### src/rtl/softmax_norm.sv
// softmax_norm: buffers VEC_LEN exponent results, then divides each by their sum.
// Define SOFTMAX_ROUND_EN for a round-half-up quotient (one extra divider cycle).
module softmax_norm #(
  parameter  int DATA_WIDTH = 16,
  parameter  int FIXED_PNT  = 8,
  parameter  int VEC_LEN    = 8,
  localparam int IDX_W      = $clog2(VEC_LEN)
) (
  input  logic                  clk,
  input  logic                  rst_n,
  input  logic                  in_valid,
  input  logic [DATA_WIDTH-1:0] in_data,
  output logic                  in_ready,
  output logic                  out_valid,
  output logic [DATA_WIDTH-1:0] out_data,
  output logic [IDX_W-1:0]      out_idx,
  input  logic                  out_ready,
  output logic                  div_by_zero,
  output logic                  done
);

  localparam int SUM_W   = DATA_WIDTH + $clog2(VEC_LEN);
  localparam int DIV_CYC = DATA_WIDTH + FIXED_PNT;
`ifdef SOFTMAX_ROUND_EN
  localparam int RND     = 1;
`else
  localparam int RND     = 0;
`endif
  localparam int QW      = DIV_CYC + RND;
  localparam int CNT_W   = $clog2(QW + 1);

  localparam logic [IDX_W-1:0] LAST_IDX  = IDX_W'(VEC_LEN - 1);
  localparam logic [CNT_W-1:0] LAST_STEP = CNT_W'(QW - 1);
  localparam logic [QW-1:0]    ONE_Q     = QW'(1) << FIXED_PNT;

  typedef enum logic [1:0] {
    COLLECT,
    DIV,
    OUT
  } state_t;

  state_t state;

  logic [DATA_WIDTH-1:0] ebuf [VEC_LEN];
  logic [SUM_W-1:0]      sum;
  logic [IDX_W-1:0]      wr_idx;
  logic [IDX_W-1:0]      rd_idx;
  logic [CNT_W-1:0]      cnt;
  logic [SUM_W-1:0]      rem;
  logic [QW-2:0]         quo;

  logic [DATA_WIDTH-1:0] in_v;
  logic [QW-1:0]         dvd;
  logic                  bit_in;
  logic [SUM_W:0]        rem_sh;
  logic [SUM_W:0]        diff;
  logic                  ge;
  logic [SUM_W-1:0]      rem_nxt;
  logic [QW-1:0]         quo_nxt;
  logic [QW-1:0]         q_res;
  logic [DATA_WIDTH-1:0] res;

  // Negative exponents never occur legitimately; clamp them to zero.
  assign in_v = in_data[DATA_WIDTH-1] ? '0 : in_data;

  assign in_ready = rst_n & (state == COLLECT);

  // One restoring-division step: shift in next dividend bit, try subtract.
  always_comb begin
    dvd     = QW'(ebuf[rd_idx]) << (FIXED_PNT + RND);
    bit_in  = dvd[LAST_STEP - cnt];
    rem_sh  = {rem, bit_in};
    diff    = rem_sh - {1'b0, sum};
    ge      = rem_sh[SUM_W] | ~diff[SUM_W];
    rem_nxt = ge ? diff[SUM_W-1:0] : rem_sh[SUM_W-1:0];
    quo_nxt = {quo, ge};
  end

  // Final quotient: optional round-half-up, then saturate at 1.0.
  always_comb begin
`ifdef SOFTMAX_ROUND_EN
    q_res = (quo_nxt >> 1) + QW'(quo_nxt[0]);
`else
    q_res = quo_nxt;
`endif
    res = (q_res > ONE_Q) ? DATA_WIDTH'(ONE_Q)
                          : q_res[DATA_WIDTH-1:0];
  end

  // Control FSM plus buffer, sum and divider datapath.
  always_ff @(posedge clk or negedge rst_n) begin
    if (!rst_n) begin
      state       <= COLLECT;
      for (int i = 0; i < VEC_LEN; i++) begin
        ebuf[i] <= '0;
      end
      sum         <= '0;
      wr_idx      <= '0;
      rd_idx      <= '0;
      cnt         <= '0;
      rem         <= '0;
      quo         <= '0;
      out_valid   <= 1'b0;
      out_data    <= '0;
      out_idx     <= '0;
      div_by_zero <= 1'b0;
      done        <= 1'b0;
    end else begin
      done <= 1'b0;
      unique case (state)
        COLLECT: begin
          if (in_valid) begin
            ebuf[wr_idx] <= in_v;
            sum          <= sum + SUM_W'(in_v);
            wr_idx       <= wr_idx + 1'b1;
            if (wr_idx == LAST_IDX) begin
              state  <= DIV;
              rd_idx <= '0;
              cnt    <= '0;
              rem    <= '0;
              quo    <= '0;
            end
          end
        end
        DIV: begin
          if (sum == '0) begin
            state       <= OUT;
            out_valid   <= 1'b1;
            out_data    <= '0;
            out_idx     <= rd_idx;
            div_by_zero <= 1'b1;
          end else begin
            rem <= rem_nxt;
            quo <= quo_nxt[QW-2:0];
            cnt <= cnt + 1'b1;
            if (cnt == LAST_STEP) begin
              state       <= OUT;
              out_valid   <= 1'b1;
              out_data    <= res;
              out_idx     <= rd_idx;
              div_by_zero <= 1'b0;
            end
          end
        end
        OUT: begin
          if (out_ready) begin
            out_valid <= 1'b0;
            if (rd_idx == LAST_IDX) begin
              state       <= COLLECT;
              done        <= 1'b1;
              sum         <= '0;
              wr_idx      <= '0;
              div_by_zero <= 1'b0;
            end else begin
              state  <= DIV;
              rd_idx <= rd_idx + 1'b1;
              cnt    <= '0;
              rem    <= '0;
              quo    <= '0;
            end
          end
        end
        default: state <= COLLECT;
      endcase
    end
  end

endmodule
### config.mk
export PLATFORM = ihp-sg13g2
export DESIGN_NAME = softmax_norm
export DESIGN_NICKNAME = d
export VERILOG_FILES = /design/src/rtl/softmax_norm.sv
export SDC_FILE = /design/constraint.sdc
export NUM_CORES = 1
export LEC_CHECK = 0
export BUFFER_PORTS_ARGS = -buffer_cell sg13g2_buf_2
export CORE_UTILIZATION = 65
export DETAILED_ROUTE_END_ITERATION = 6
export GPL_TIMING_DRIVEN = 0
export PLACE_DENSITY = 0.86
export SLEW_MARGIN = 15
export SYNTH_ARGS = -nofsm -noshare
export SYNTH_HDL_FRONTEND = slang
export SYNTH_SLANG_ARGS = --single-unit
### constraint.sdc
create_clock -name clk -period 4 [get_ports clk]
set_clock_uncertainty 0.2 [all_clocks]
set_input_delay 0.8 -clock clk [delete_from_list [all_inputs] [get_ports clk]]
set_output_delay 0.8 -clock clk [all_outputs]
set_load 0.005 [all_outputs]
### Word-level counts from Yosys, hierarchy flattened

Index checks and enable logic that the tools add are counted.

| operators by class | value |
|---|---|
| bitwise logic cells | 5 |
| muxes and demuxes | 65 |
| $lt $le $gt $ge | 5 |
| add/subtract/negate cells | 6 |
| reduce and logical (&&, ||, !) cells | 15 |
| equal/unequal tests | 12 |

Operators by type and width:

| kind | number |
|---|---|
| 2-to-1 mux 19 bit | 9 |
| bitwise mux 128 bit | 1 |
| 2-to-1 mux 23 bit | 5 |
| 2-to-1 mux 16 bit | 6 |
| case mux 23 bit (3 select lines) | 1 |
| case mux 19 bit (3 select lines) | 1 |
| binary-select mux 16 bit (select 3 bit) | 1 |
| demux 16 bit (select 3 bit) | 1 |
| case mux 19 bit (2 select lines) | 1 |
| 2-to-1 mux 3 bit | 9 |
| 2-to-1 mux 5 bit | 5 |
| greater-than comparator 24 x 9 -> 1 bit, second input constant | 1 |
| subtractor 20 x 19 -> 20 bit | 1 |
| adder 19 x 15 -> 19 bit | 1 |
| zero test 19 bit | 1 |
| 2-to-1 mux 15 bit | 1 |
| case mux 5 bit (3 select lines) | 1 |
| 2-to-1 mux 1 bit | 12 |
| case mux 3 bit (2 select lines) | 2 |
| AND reduction 4 bit | 3 |
| 2-to-1 mux 2 bit | 5 |
| inequality test 2 bit, second input constant | 5 |
| greater-or-equal comparator 4 bit, second input constant | 2 |
| inverter 3 -> 4 bit | 2 |
| 25 further kinds | 31 |

| storage, ports and cells | value |
|---|---|
| register bits after elaboration | 224 |
| logic and storage cells | 128 |
| bits of input ports | 20 |
| output and inout port bits | 23 |

### Longest topological paths before layout

Gate-level depths: netlist (run 1).

| logic depth | value |
|---|---|
| depth in word-level cells | 13 |
| depth in mapped cells | 16 |
| gate-level depth less buffers | 12 |

### Least setup slack after synthesis (run 1)

OpenSTA, ideal clock, no wires.

| path | value |
|---|---|
| path kind | in2reg |
| from | input port in_data[3] |
| to | register sum[18] |
| stages | 13 |
| arrival time | 2,157 ps |
| library setup time | 122 ps |
| required time | 3,678 ps |
| slack | 1,521 ps |
| path buffers | 1 |
| path through | buf_1 -> a21oi_1 -> a21oi_1 -> a21oi_1 -> a22oi_1 -> nor3_1 -> a221oi_1 -> o21ai_1 -> a22oi_1 -> o21ai_1 -> nor3_1 -> xnor2_1 -> nor2_1 |

| on the way | value |
|---|---|
| word-level cells in the longest chain between the ends | 4 |

RTL lines:

| what | RTL line | text |
|---|---|---|
| start: declaration | 12 | `input logic [DATA_WIDTH-1:0] in_data,` |
| 2-to-1 mux 15 bit | 64 | `assign in_v = in_data[DATA_WIDTH-1] ? '0 : in_data;` |
| adder 19 x 15 -> 19 bit | 114 | `sum <= sum + SUM_W'(in_v);` |
| 2-to-1 mux 19 bit | 112 | `if (in_valid) begin` |
| case mux 19 bit (2 select lines) | 110 | `unique case (state)` |
| end signal: assignment | 114 |  |
| end: declaration | 45 | `logic [SUM_W-1:0] sum;` |

Every way passes these cells. The select of a mux whose other input is x is not followed.
A chain may end at the register's enable or synchronous reset.

### Worst setup path in the final report (run 1)

| path | value |
|---|---|
| from | register rd_idx[1] |
| to | register rem[12] |

| on the way | value |
|---|---|
| word-level cells in the longest chain between the ends | 12 |
| elaborated cells on any way between the ends | 15 |
| those cells by class | add/sub: 1; eq/ne: 2; mux: 8; bitwise: 3; reduce/logical: 1 |

RTL lines:

| what | RTL line | text |
|---|---|---|
| start: declaration | 47 | `logic [IDX_W-1:0] rd_idx;` |
| start signal: assignment | 156 | `rd_idx <= rd_idx + 1'b1;` |
| inverter 3 -> 4 bit (not written as such) | 70 | `dvd = QW'(ebuf[rd_idx]) << (FIXED_PNT + RND);` |
| binary-select mux 16 bit (select 3 bit) | 70 |  |
| 2-to-1 mux 16 bit (not written as such) (2 in a row) | 70 |  |
| binary-select mux 1 bit (select 5 bit) | 71 | `bit_in = dvd[LAST_STEP - cnt];` |
| 2-to-1 mux 1 bit (not written as such) | 71 |  |
| subtractor 20 x 19 -> 20 bit | 73 | `diff = rem_sh - {1'b0, sum};` |
| inverter 1 bit | 74 | `ge = rem_sh[SUM_W] \| ~diff[SUM_W];` |
| bitwise OR 1 bit | 74 |  |
| 2-to-1 mux 19 bit | 75 | `rem_nxt = ge ? diff[SUM_W-1:0] : rem_sh[SUM_W-1:0];` |
| 2-to-1 mux 19 bit | 126 | `if (sum == '0) begin` |
| case mux 19 bit (3 select lines) | 110 |  |
| end signal: assignment | 133 | `rem <= rem_nxt;` |
| end: declaration | 49 | `logic [SUM_W-1:0] rem;` |

Parallel ways exist; a longest one is shown, timed or not. The select of a mux whose other input is x is not followed.

==> metrics.txt, run 1 <==
status finished clean; num ports 43; # setup viols final 0; Main synth FF type dfrbpq_1; IO buf count 33; Final nets 1449; sequential fraction of design power 0.463; Root Driver buf_8; Fill cells 1275; Die Height 215 um; Metal4 Wirelength 3720 um; sequential area share after synthesis 0.486; largest net degree at the start of global routing 9; Critical Path Source rd_idx[1]; DR pass1 iterations 5; All-Layer GR Usage 0.134; Site Rows 47; DR WL Metal3 20700 um; antenna cells 0; clock transition at the registers of the reported paths 0.03 ns; area added between synthesis and finish 11.9%; global-route wire length before repair 71800 um; max-fanout violation count 0; Clk Latency, worst-skew pair 0.30 ns; cell internal pwr 6.67 mW; Yosys warnings 1; Slew Limit Fails 0; Post-synth top cells 209 x dfrbpq_1, 161 x nand2_1, 152 x o21ai_1; Syn Inst Count 1256; kind of critical path flop to flop; post-route setup slack 0.423 ns; Remaining DRCs 0; Clk pwr share 0.184; share of cells above drive strength 1 0.0594; xor and xnor fraction of the mapped netlist area 0.0359; post-route ant nets 0; Final Instance Area 0.0236 mm2; via/cell ratio 7.19; hold_buf cts 0; Distinct cells, synth 36; Max VDD drop 13.0 mV; P per Cell Area 403 mW/mm2; Post-DP HPWL 34700 um; fin crit period 3.58 ns; area of the mapped netlist 0.0210 mm2; startpoint type of the worst setup path flop; total gr overflow 0; antenna violations before repair 0; critical-path maximum fanout 8; main combinational cell family by area after synthesis simple AND/OR/NAND/NOR gates; Layout Utilization 0.739; Yosys top cell area share 0.486; Worst-Margin Slew 0.773 ns; final WL 47000 um; final period utilization 0.894; Hold Crit Class flop to flop; TAP cells 0; total clock sinks 209; DRT iter0 DRCs 786; count leader, synth dfrbpq_1; post-cts sizing count 0; Max Freq 280 MHz; max_cap viols 0; FF+latch count, synth 209; DP Area 0.0221 mm2; Crit. End Element flop; Critical Path AT 3.55 ns; RePlAce Congestion 0.492; Sw Pwr 2.83 mW; Crit Reg-Reg Startpoint rd_idx[1]; CTS tree built; simple-gate share of the synthesized area 0.186; area leader, netlist dfrbpq_1; Metal2 Wirelength 22500 um; htree depth 2; combinational power share 0.353; synth top area cells dfrbpq_1 49%, mux2_1 7.6%, o21ai_1 6.6%; hold slack final 0.0820 ns; Chip Width 215 um; pre-CTS setup slack 0.545 ns; post-synthesis mux area share 0.114; Max clock buf depth 3; CP Data Required Time 3.97 ns; Mapped Avg Cell Area 16.8 um2; Compound-Gate Fraction of Synth Area 0.114; Starting Density 0.660; Leak 698 nW; DR WL/cell 32.9 um; via count 10300; RSZ-0062 raised after global routing false; Final Hold Viols 0; worst rel slew slack 0.692; number of global-route vias before repair 9947; post-CTS setup repair buffer count 0; switch share 0.298; core area 0.0319 mm2; CTS buffer count 32; setup TNS 0 ns; die area 0.0462 mm2; worst hold start ebuf[50]
cell type report:
class,instances,area (um2),area share
Multi-Input combinational cell,869,9480,0.403
Clock buffer,34,1430,0.0608
Inverter,61,332,0.0141
Timing Repair Buffer,133,1030,0.0435
Buffer,116,989,0.0420
Clock inverter,1,5.44,0.000231
Tie cell,7,50.8,0.00216
Sequential cell,209,10200,0.435
worst paths after layout:
kind / end / slack [ns] / cells after the start
min: ebuf[50] / 0.08 / 2
max in group asynchronous: ebuf[41] / 2.04 / 6
max reg2reg: rem[12] / 0.42 / 18
min in group asynchronous: rem[14] / 0.73 / 2
max: rem[12] / 0.42 / 18
min reg2reg: ebuf[50] / 0.08 / 2
layer usage:
metal / vias up / part of all wire / track usage
Metal1: 4849 / - / -
Metal2: 4860 / 0.48 / 0.333
Metal3: 557 / 0.44 / 0.209
Metal4: 15 / 0.079 / 0.00869
Metal5: - / 0.0034 / 0
logic make-up (layout without fill, tap and decap cells):
kind of cell / after synthesis / count (layout)
and+or+nand+nor: 459 / 459
AOI/OAI and AO/OA: 249 / 249
DFF: 209 / 209
buffers and inverters: 177 / 345
muxes: 109 / 109
xor gates and xnor gates: 52 / 52
other: 1 / 7
critical path, stage by stage (launching register included):
cell	delay (ns)
dfrbpq_1	0.19
buf_4	0.13
buf_1	0.34
buf_2	0.23
buf_1	0.22
mux2_1	0.23
nand2_1	0.06
nand4_1	0.22
nand4_1	0.18
nand3_1	0.21
nand2b_2	0.07
a221oi_1	0.14
nor4_2	0.27
or2_1	0.15
buf_4	0.11
buf_8	0.08
buf_1	0.18
or4_1	0.15
nand3_1	0.09
cells in the final DEF, fill, tap and decap left out, types with 37 or more instances in the layout:
cell type  netlist  layout
nand2b_1        40      40
nor2_1          70      70
dfrbpq_1       209     209
inv_1           61      62
buf_2            4      37
o21ai_1        152     152
a21oi_1         37      37
nand2_1        161     161
buf_1          102     202
xnor2_1         42      42
nand3_1         46      46
a22oi_1         45      45
mux2_1          88      88
registers in the layout, indices dropped and copies added, names as in the netlist:
name         flops
sum             19
rem             19
done             1
wr_idx           3
out_valid        1
quo             23
div_by_zero      1
cnt              5
rd_idx           3
ebuf           120
out_data         9
state            2
out_idx          3
power groups by stage:
stage	Combinational (mW)	Clock, mW	Sequential, mW
after floorplan	2.42	0	4.29
after global placement	2.98	0	4.39
after detailed placement	3.22	0	4.40
after CTS	3.28	1.74	4.39
after global routing	3.61	1.81	4.46
final	3.35	1.75	4.40
metrics by stage:
stage	std cells	power, mW
after floorplan	1262	6.71
after global placement	1295	7.37
after detailed placement	1395	7.62
after CTS	1430	9.41
after global routing	1430	9.88
final	1430	9.50
Note: power is estimated with default switching activity, not from simulation.
==> run 2: changes to the inputs <==
--- a/config.mk
+++ b/config.mk
@@ -9,6 +9,7 @@
 export CORE_UTILIZATION = 65
 export DETAILED_ROUTE_END_ITERATION = 6
 export GPL_TIMING_DRIVEN = 0
+export MAX_ROUTING_LAYER = Metal4
 export PLACE_DENSITY = 0.86
 export SLEW_MARGIN = 15
 export SYNTH_ARGS = -nofsm -noshare
==> run 2 against run 1 <==
Against the previous run:
- die area unchanged
- combinational power about the same
- via count increased by 0.52%
- global-route usage increased by 5.1 points
- maximum frequency decreased by 0.28%
- power about the same
- clock-buffer cell count unchanged
- sequential power about the same
- critical path depth unchanged
- first-iteration DRC count increased by 12%
- register-to-register slack about the same
==> metrics.txt, run 2 (synthesis gave the netlist of run 1 again) <==
Reg with most FFs ebuf (unchanged); DP Area 0.0221 mm2 (unchanged); Leak 698 nW (unchanged); Crit Reg-Reg Startpoint rd_idx[1] (unchanged); clock transition at the registers of the reported paths 0.03 ns (about the same); post-cts sizing count 0 (unchanged); Max clock buf depth 3 (unchanged); via count 10300 (about the same); Clk pwr share 0.184 (about the same); Critical Path AT 3.56 ns (was 3.55 ns); post-route ant nets 0 (unchanged); Remaining DRCs 0 (unchanged); Worst R2R End rem[12] (unchanged); busiest layer in global routing Metal2 (unchanged); Chip Width 215 um (unchanged); Clk Latency, worst-skew pair 0.31 ns (was 0.30 ns); IO buf count 33 (unchanged); Worst-Margin Slew 0.797 ns (was 0.773 ns); num ports 43 (unchanged); Worst Reg-to-Reg Cells 18 (unchanged); CP Data Required Time 3.97 ns (about the same); hold slack final 0.0855 ns (was 0.0820 ns); worst hold path endpoint ebuf[110] (was ebuf[50]); DR WL/cell 32.9 um (about the same); CP cell instances buf_4 > buf_1 > buf_2 > buf_1 > mux2_1 > nand2_1 > nand4_1 > nand4_1 > nand3_1 > nand2b_2 > a221oi_1 > nor4_2 > or2_1 > buf_4 > buf_8 > buf_1 > or4_1 > nand3_1 (unchanged); biggest regs ebuf (120), quo (23) (unchanged); pre-CTS setup slack 0.545 ns (unchanged); Crit. End Element flop (unchanged); max FFs per register 120 (unchanged); cell internal pwr 6.67 mW (about the same); Final Instance Area 0.0236 mm2 (unchanged); via/cell ratio 7.23 (was 7.19); routing usage on Metal2 0.334 (was 0.333); final WL 47000 um (about the same); # setup viols final 0 (unchanged); area added between synthesis and finish 11.9% (unchanged); Worst path max stage delay 0.35 ns (was 0.34 ns); Site Rows 47 (unchanged); critical-path maximum fanout 8 (unchanged); Most Frequent Cell on Critical Path buf_1 (unchanged); P per Cell Area 403 mW/mm2 (about the same); max_cap viols 0 (unchanged); kind of critical path flop to flop (unchanged); startpoint type of the worst setup path flop (unchanged); htree depth 2 (unchanged); post-route setup slack 0.413 ns (was 0.423 ns); most common cell after layout, fill and taps aside dfrbpq_1 (unchanged); total clock sinks 209 (unchanged); worst hold start ebuf[110] (was ebuf[50]); CTS buffer count 32 (unchanged); worst rel slew slack 0.682 (was 0.692); antenna cells 0 (unchanged); core area 0.0319 mm2 (unchanged); most frequent cells in the layout 209 x dfrbpq_1, 202 x buf_1, 161 x nand2_1 (unchanged); hold_buf cts 0 (unchanged); cell family with most CP delay simple AND/OR/NAND/NOR gates (unchanged); DRT iter0 DRCs 882 (was 786); r2r setup slk 0.41 ns (was 0.42 ns); Slew Limit Fails 0 (unchanged); Max Freq 279 MHz (was 280 MHz); RSZ-0062 raised after global routing false (unchanged); CTS tree built (unchanged); share of cells above drive strength 1 0.0594 (unchanged); Sw Pwr 2.83 mW (about the same); Final Hold Viols 0 (unchanged); TAP cells 0 (unchanged); Metal4 Use GR 0.00754 (was 0.00869); total gr overflow 0 (unchanged); sequential fraction of design power 0.464 (was 0.463); Hold Crit Class flop to flop (unchanged); number of global-route vias before repair 10000 (was 9947); Starting Density 0.660 (unchanged); Die Height 215 um (unchanged); GRT Metal3 Usage 0.209 (about the same); Root Driver buf_8 (unchanged); All-Layer GR Usage 0.185 (was 0.134); final period utilization 0.897 (was 0.894); antenna violations before repair 0 (unchanged); Slowest cell on crit path buf_1 (unchanged); Post-DP HPWL 34700 um (unchanged); max-fanout violation count 0 (unchanged); Final nets 1449 (unchanged); switch share 0.297 (was 0.298); Tot Pwr 9.50 mW (about the same); fin crit period 3.59 ns (was 3.58 ns); status finished clean (unchanged); RePlAce Congestion 0.613 (was 0.492); largest net degree at the start of global routing 9 (unchanged); DR pass1 iterations 5 (unchanged); post-CTS setup repair buffer count 0 (unchanged); global-route wire length before repair 71900 um (was 71800 um); combinational power share 0.352 (was 0.353); Max VDD drop 13.0 mV (about the same); Layout Utilization 0.739 (unchanged); die area 0.0462 mm2 (unchanged); CP bufs+invs 7 (unchanged); worst hold stages 2 (unchanged)
## run 2: cell counts in the layout (fill, tap and decap cells not counted)
No cell type changed its count.
## run 2: stage by stage
stage          std cells  setup TNS [ns]
6_report            1430               0
5_1_grt             1430               0
4_1_cts             1430               0
3_5_place_dp        1395               0
3_3_place_gp        1295          -0.209
2_1_floorplan       1262               0
## run 2: area by class of cell
class / count / area (um2)
Clock inverter: 1 / 5.44
Inverter: 61 / 332
Sequential cell: 209 / 10200
Multi-Input combinational cell: 869 / 9480
Buffer: 116 / 989
Timing Repair Buffer: 133 / 1030
Fill cell: 1275 / 8340
Clock buffer: 34 / 1430
Tie cell: 7 / 50.8
## run 2: worst min-delay path: stages, from the launching register on
cell and delay, ns:
dfrbpq_1 0.17, nand2_1 0.04, o21ai_1 0.04
## run 2: per-layer routing
| layer | up-vias | wire (um) |
|---|---|---|
| Metal1 | 4850 | - |
| Metal3 | 624 | 20800 |
| Metal4 | 0 | 4180 |
| Metal5 | - | 0 |
| Metal2 | 4860 | 22000 |
## run 2: worst max path at each step
stage / start / endpoint / slack, ns / cells past startpoint
floorplan: in_data[3] / sum[18] / 1.52 / 13
global route: rd_idx[1] / rem[12] / 0.28 / 18
finish: rd_idx[1] / rem[12] / 0.41 / 18
global placement: rst_n / in_ready / -0.21 / 3
detailed placement: rd_idx[1] / rem[12] / 0.55 / 18
CTS: rd_idx[1] / rem[12] / 0.53 / 18
## run 2: power by group through the flow
stage          logic (mW)  registers, mW  clock network, mW
2_1_floorplan        2.42           4.29                  0
6_report             3.35           4.40               1.75
3_3_place_gp         2.98           4.39                  0
5_1_grt              3.61           4.46               1.81
3_5_place_dp         3.22           4.40                  0
4_1_cts              3.28           4.39               1.74
==> run 3: changes to the inputs <==
--- a/config.mk
+++ b/config.mk
@@ -5,6 +5,7 @@
 export SDC_FILE = /design/constraint.sdc
 export NUM_CORES = 1
 export LEC_CHECK = 0
+export ABC_AREA = 1
 export BUFFER_PORTS_ARGS = -buffer_cell sg13g2_buf_2
 export CORE_UTILIZATION = 65
 export DETAILED_ROUTE_END_ITERATION = 6
==> run 3 against run 2 <==
Against the previous run:
- design area increased by 0.42%
- power up 1.7%
- worst setup slack got worse by 0.14 ns
- critical path type unchanged
- critical endpoint is now rem[9]
- largest cell class unchanged
- largest power group unchanged
==> metrics.txt, run 3 <==
startpoint type of the worst setup path flop (unchanged); Critical Path AT 3.69 ns (was 3.56 ns); area added between synthesis and finish 12.3% (was 11.9%); final period utilization 0.932 (was 0.897); RePlAce Congestion 0.641 (was 0.613); Max Freq 268 MHz (was 279 MHz); P per Cell Area 409 mW/mm2 (was 403 mW/mm2); total gr overflow 0 (unchanged); synth top area cells dfrbpq_1 49%, nand2_1 11%, o21ai_1 9.0% (was dfrbpq_1 49%, mux2_1 7.6%, o21ai_1 6.6%); r2r setup slk 0.27 ns (was 0.41 ns); Clk Latency, worst-skew pair 0.31 ns (about the same); Post-DP HPWL 37400 um (was 34700 um); fin crit period 3.73 ns (was 3.59 ns); count leader, synth nand2_1 (was dfrbpq_1); max FFs per register 120 (unchanged); area leader, netlist dfrbpq_1 (unchanged); FF+latch count, synth 209 (unchanged); Slew Limit Fails 0 (unchanged); Die Height 215 um (about the same); DRT iter0 DRCs 834 (was 882); Final Instance Area 0.0237 mm2 (was 0.0236 mm2); Worst R2R End rem[9] (was rem[12]); max_cap viols 0 (unchanged); Most Frequent Cell on Critical Path nand2_2 (was buf_1); most common cell after layout, fill and taps aside nand2_1 (was dfrbpq_1); Worst path max stage delay 0.21 ns (was 0.35 ns); Worst Reg-to-Reg Cells 36 (was 18); biggest regs ebuf (120), quo (23) (unchanged); core area 0.0319 mm2 (unchanged); Reg with most FFs ebuf (unchanged); Yosys top cell area share 0.486 (about the same); via count 10900 (was 10300); Sw Pwr 3.10 mW (was 2.83 mW); Final Hold Viols 0 (unchanged); Starting Density 0.660 (about the same); final WL 48300 um (was 47000 um); critical-path maximum fanout 8 (unchanged); kind of critical path flop to flop (unchanged); Crit. End Element flop (unchanged); global-route wire length before repair 73500 um (was 71900 um); Main synth FF type dfrbpq_1 (unchanged); Crit Reg-Reg Startpoint rd_idx[1] (unchanged); Root Driver buf_8 (unchanged); post-CTS setup repair buffer count 0 (unchanged); # setup viols final 0 (unchanged); die area 0.0462 mm2 (about the same); number of global-route vias before repair 10500 (was 10000); sequential fraction of design power 0.459 (was 0.464); post-cts sizing count 0 (unchanged); Post-synth top cells 316 x nand2_1, 209 x dfrbpq_1, 209 x o21ai_1 (was 209 x dfrbpq_1, 161 x nand2_1, 152 x o21ai_1); Critical Path Source rd_idx[1] (unchanged); DR pass1 iterations 4 (was 5); total clock sinks 209 (unchanged); sequential area share after synthesis 0.486 (about the same); combinational power share 0.359 (was 0.352); crit path to rem[9] (was rem[12]); status finished clean (unchanged); Syn Inst Count 1489 (was 1256); worst rel slew slack 0.865 (was 0.682); Tot Pwr 9.66 mW (was 9.50 mW); post-route ant nets 0 (unchanged); switch share 0.321 (was 0.297); cell internal pwr 6.56 mW (was 6.67 mW); antenna violations before repair 0 (unchanged); RSZ-0062 raised after global routing false (unchanged); Worst-Margin Slew 0.340 ns (was 0.797 ns); DR WL/cell 28.8 um (was 32.9 um); Distinct cells, synth 35 (was 36); CTS tree built (unchanged); Yosys warnings 1 (unchanged); IO buf count 35 (was 33); Hold Crit Class flop to flop (unchanged); Max VDD drop 12.8 mV (was 13.0 mV); largest net degree at the start of global routing 9 (unchanged); max-fanout violation count 0 (unchanged); All-Layer GR Usage 0.190 (was 0.185); Final nets 1693 (was 1449); Remaining DRCs 0 (unchanged); share of cells above drive strength 1 0.0938 (was 0.0594); CP Data Required Time 3.96 ns (was 3.97 ns); htree depth 2 (unchanged); Max clock buf depth 3 (unchanged); num ports 43 (unchanged); Leak 673 nW (was 698 nW); DP Area 0.0222 mm2 (was 0.0221 mm2); Clk pwr share 0.182 (was 0.184); CTS buffer count 32 (unchanged); hold_buf cts 0 (unchanged); TAP cells 0 (unchanged); via/cell ratio 6.52 (was 7.23); Slowest cell on crit path buf_1 (unchanged); area of the mapped netlist 0.0211 mm2 (was 0.0210 mm2); Site Rows 47 (unchanged); Chip Width 215 um (about the same); Mapped Avg Cell Area 14.1 um2 (was 16.8 um2); most frequent cells in the layout 316 x nand2_1, 209 x o21ai_1, 209 x dfrbpq_1 (was 209 x dfrbpq_1, 202 x buf_1, 161 x nand2_1); antenna cells 0 (unchanged); clock transition at the registers of the reported paths 0.03 ns (about the same)
-- run 3: area by class of cell --
type / count / area [um2]
plain buffers: 87 / 1030
clock buffers: 34 / 1430
clock inverters: 1 / 5.44
fillers: 1426 / 8240
inverters: 173 / 1000
multi-input cells: 1019 / 8790
flip-flops and latches: 209 / 10200
tie cells: 7 / 50.8
repair buffers: 144 / 1110
-- run 3: through the flow --
step | setup WS, ns | utilization | TNS, ns | hold slack (ns) | std cells
finish | 0.273 | 0.742 | 0 | 0.0847 | 1674
global route | 0.0139 | 0.742 | 0 | 0.0941 | 1674
CTS | 0.343 | 0.742 | 0 | 0.0876 | 1674
detailed placement | 0.371 | 0.697 | 0 | 0.0787 | 1639
global placement | -0.270 | 0.672 | -0.270 | 0.0754 | 1530
floorplan | 1.12 | - | 0 | 0.0657 | 1495
-- run 3: critical path, delay by kind of cell (launching register included) --
kind	cells	cell delay, ns
DFF	1	0.19
AOI/OAI and AO/OA	3	0.34
buffers and inverters	11	1.44
and+or+nand+nor	22	1.42
-- run 3: cells by family (layout without fill, tap and decap cells) --
group / after synthesis / in the layout / share of synthesized area
other: 1 / 7 / 0.000345
buffers and inverters: 260 / 439 / 0.0963
multiplexers: 3 / 3 / 0.00258
XOR/XNOR: 23 / 23 / 0.0158
AO/OA/AOI/OAI: 308 / 308 / 0.135
flip-flops: 209 / 209 / 0.486
AND/OR/NAND/NOR: 685 / 685 / 0.263
-- run 3: power groups by stage --
stage          combinational, mW  sequential, mW  clock [mW]
2_1_floorplan               2.43            4.34           0
3_3_place_gp                3.07            4.44           0
3_5_place_dp                3.35            4.45           0
4_1_cts                     3.39            4.43        1.75
5_1_grt                     3.79            4.50        1.82
6_report                    3.47            4.44        1.76
-- run 3: per-layer routing --
metal,routed length [um],track usage,vias to the layer above
Metal5,0,-,-
Metal4,3170,0.00315,0
Metal3,22400,0.227,508
Metal2,22700,0.331,5123
Metal1,-,-,5281
-- run 3: how the worst min path moves through the flow --
stage	start	endpoint	slack, ns	cells past startpoint
floorplan	ebuf[100]	ebuf[100]	0.07	2
global placement	ebuf[35]	ebuf[35]	0.08	2
detailed placement	ebuf[68]	ebuf[68]	0.08	2
CTS	ebuf[92]	ebuf[92]	0.09	2
global route	ebuf[103]	ebuf[103]	0.09	2
finish	out_idx[1]	out_idx[1]	0.08	2
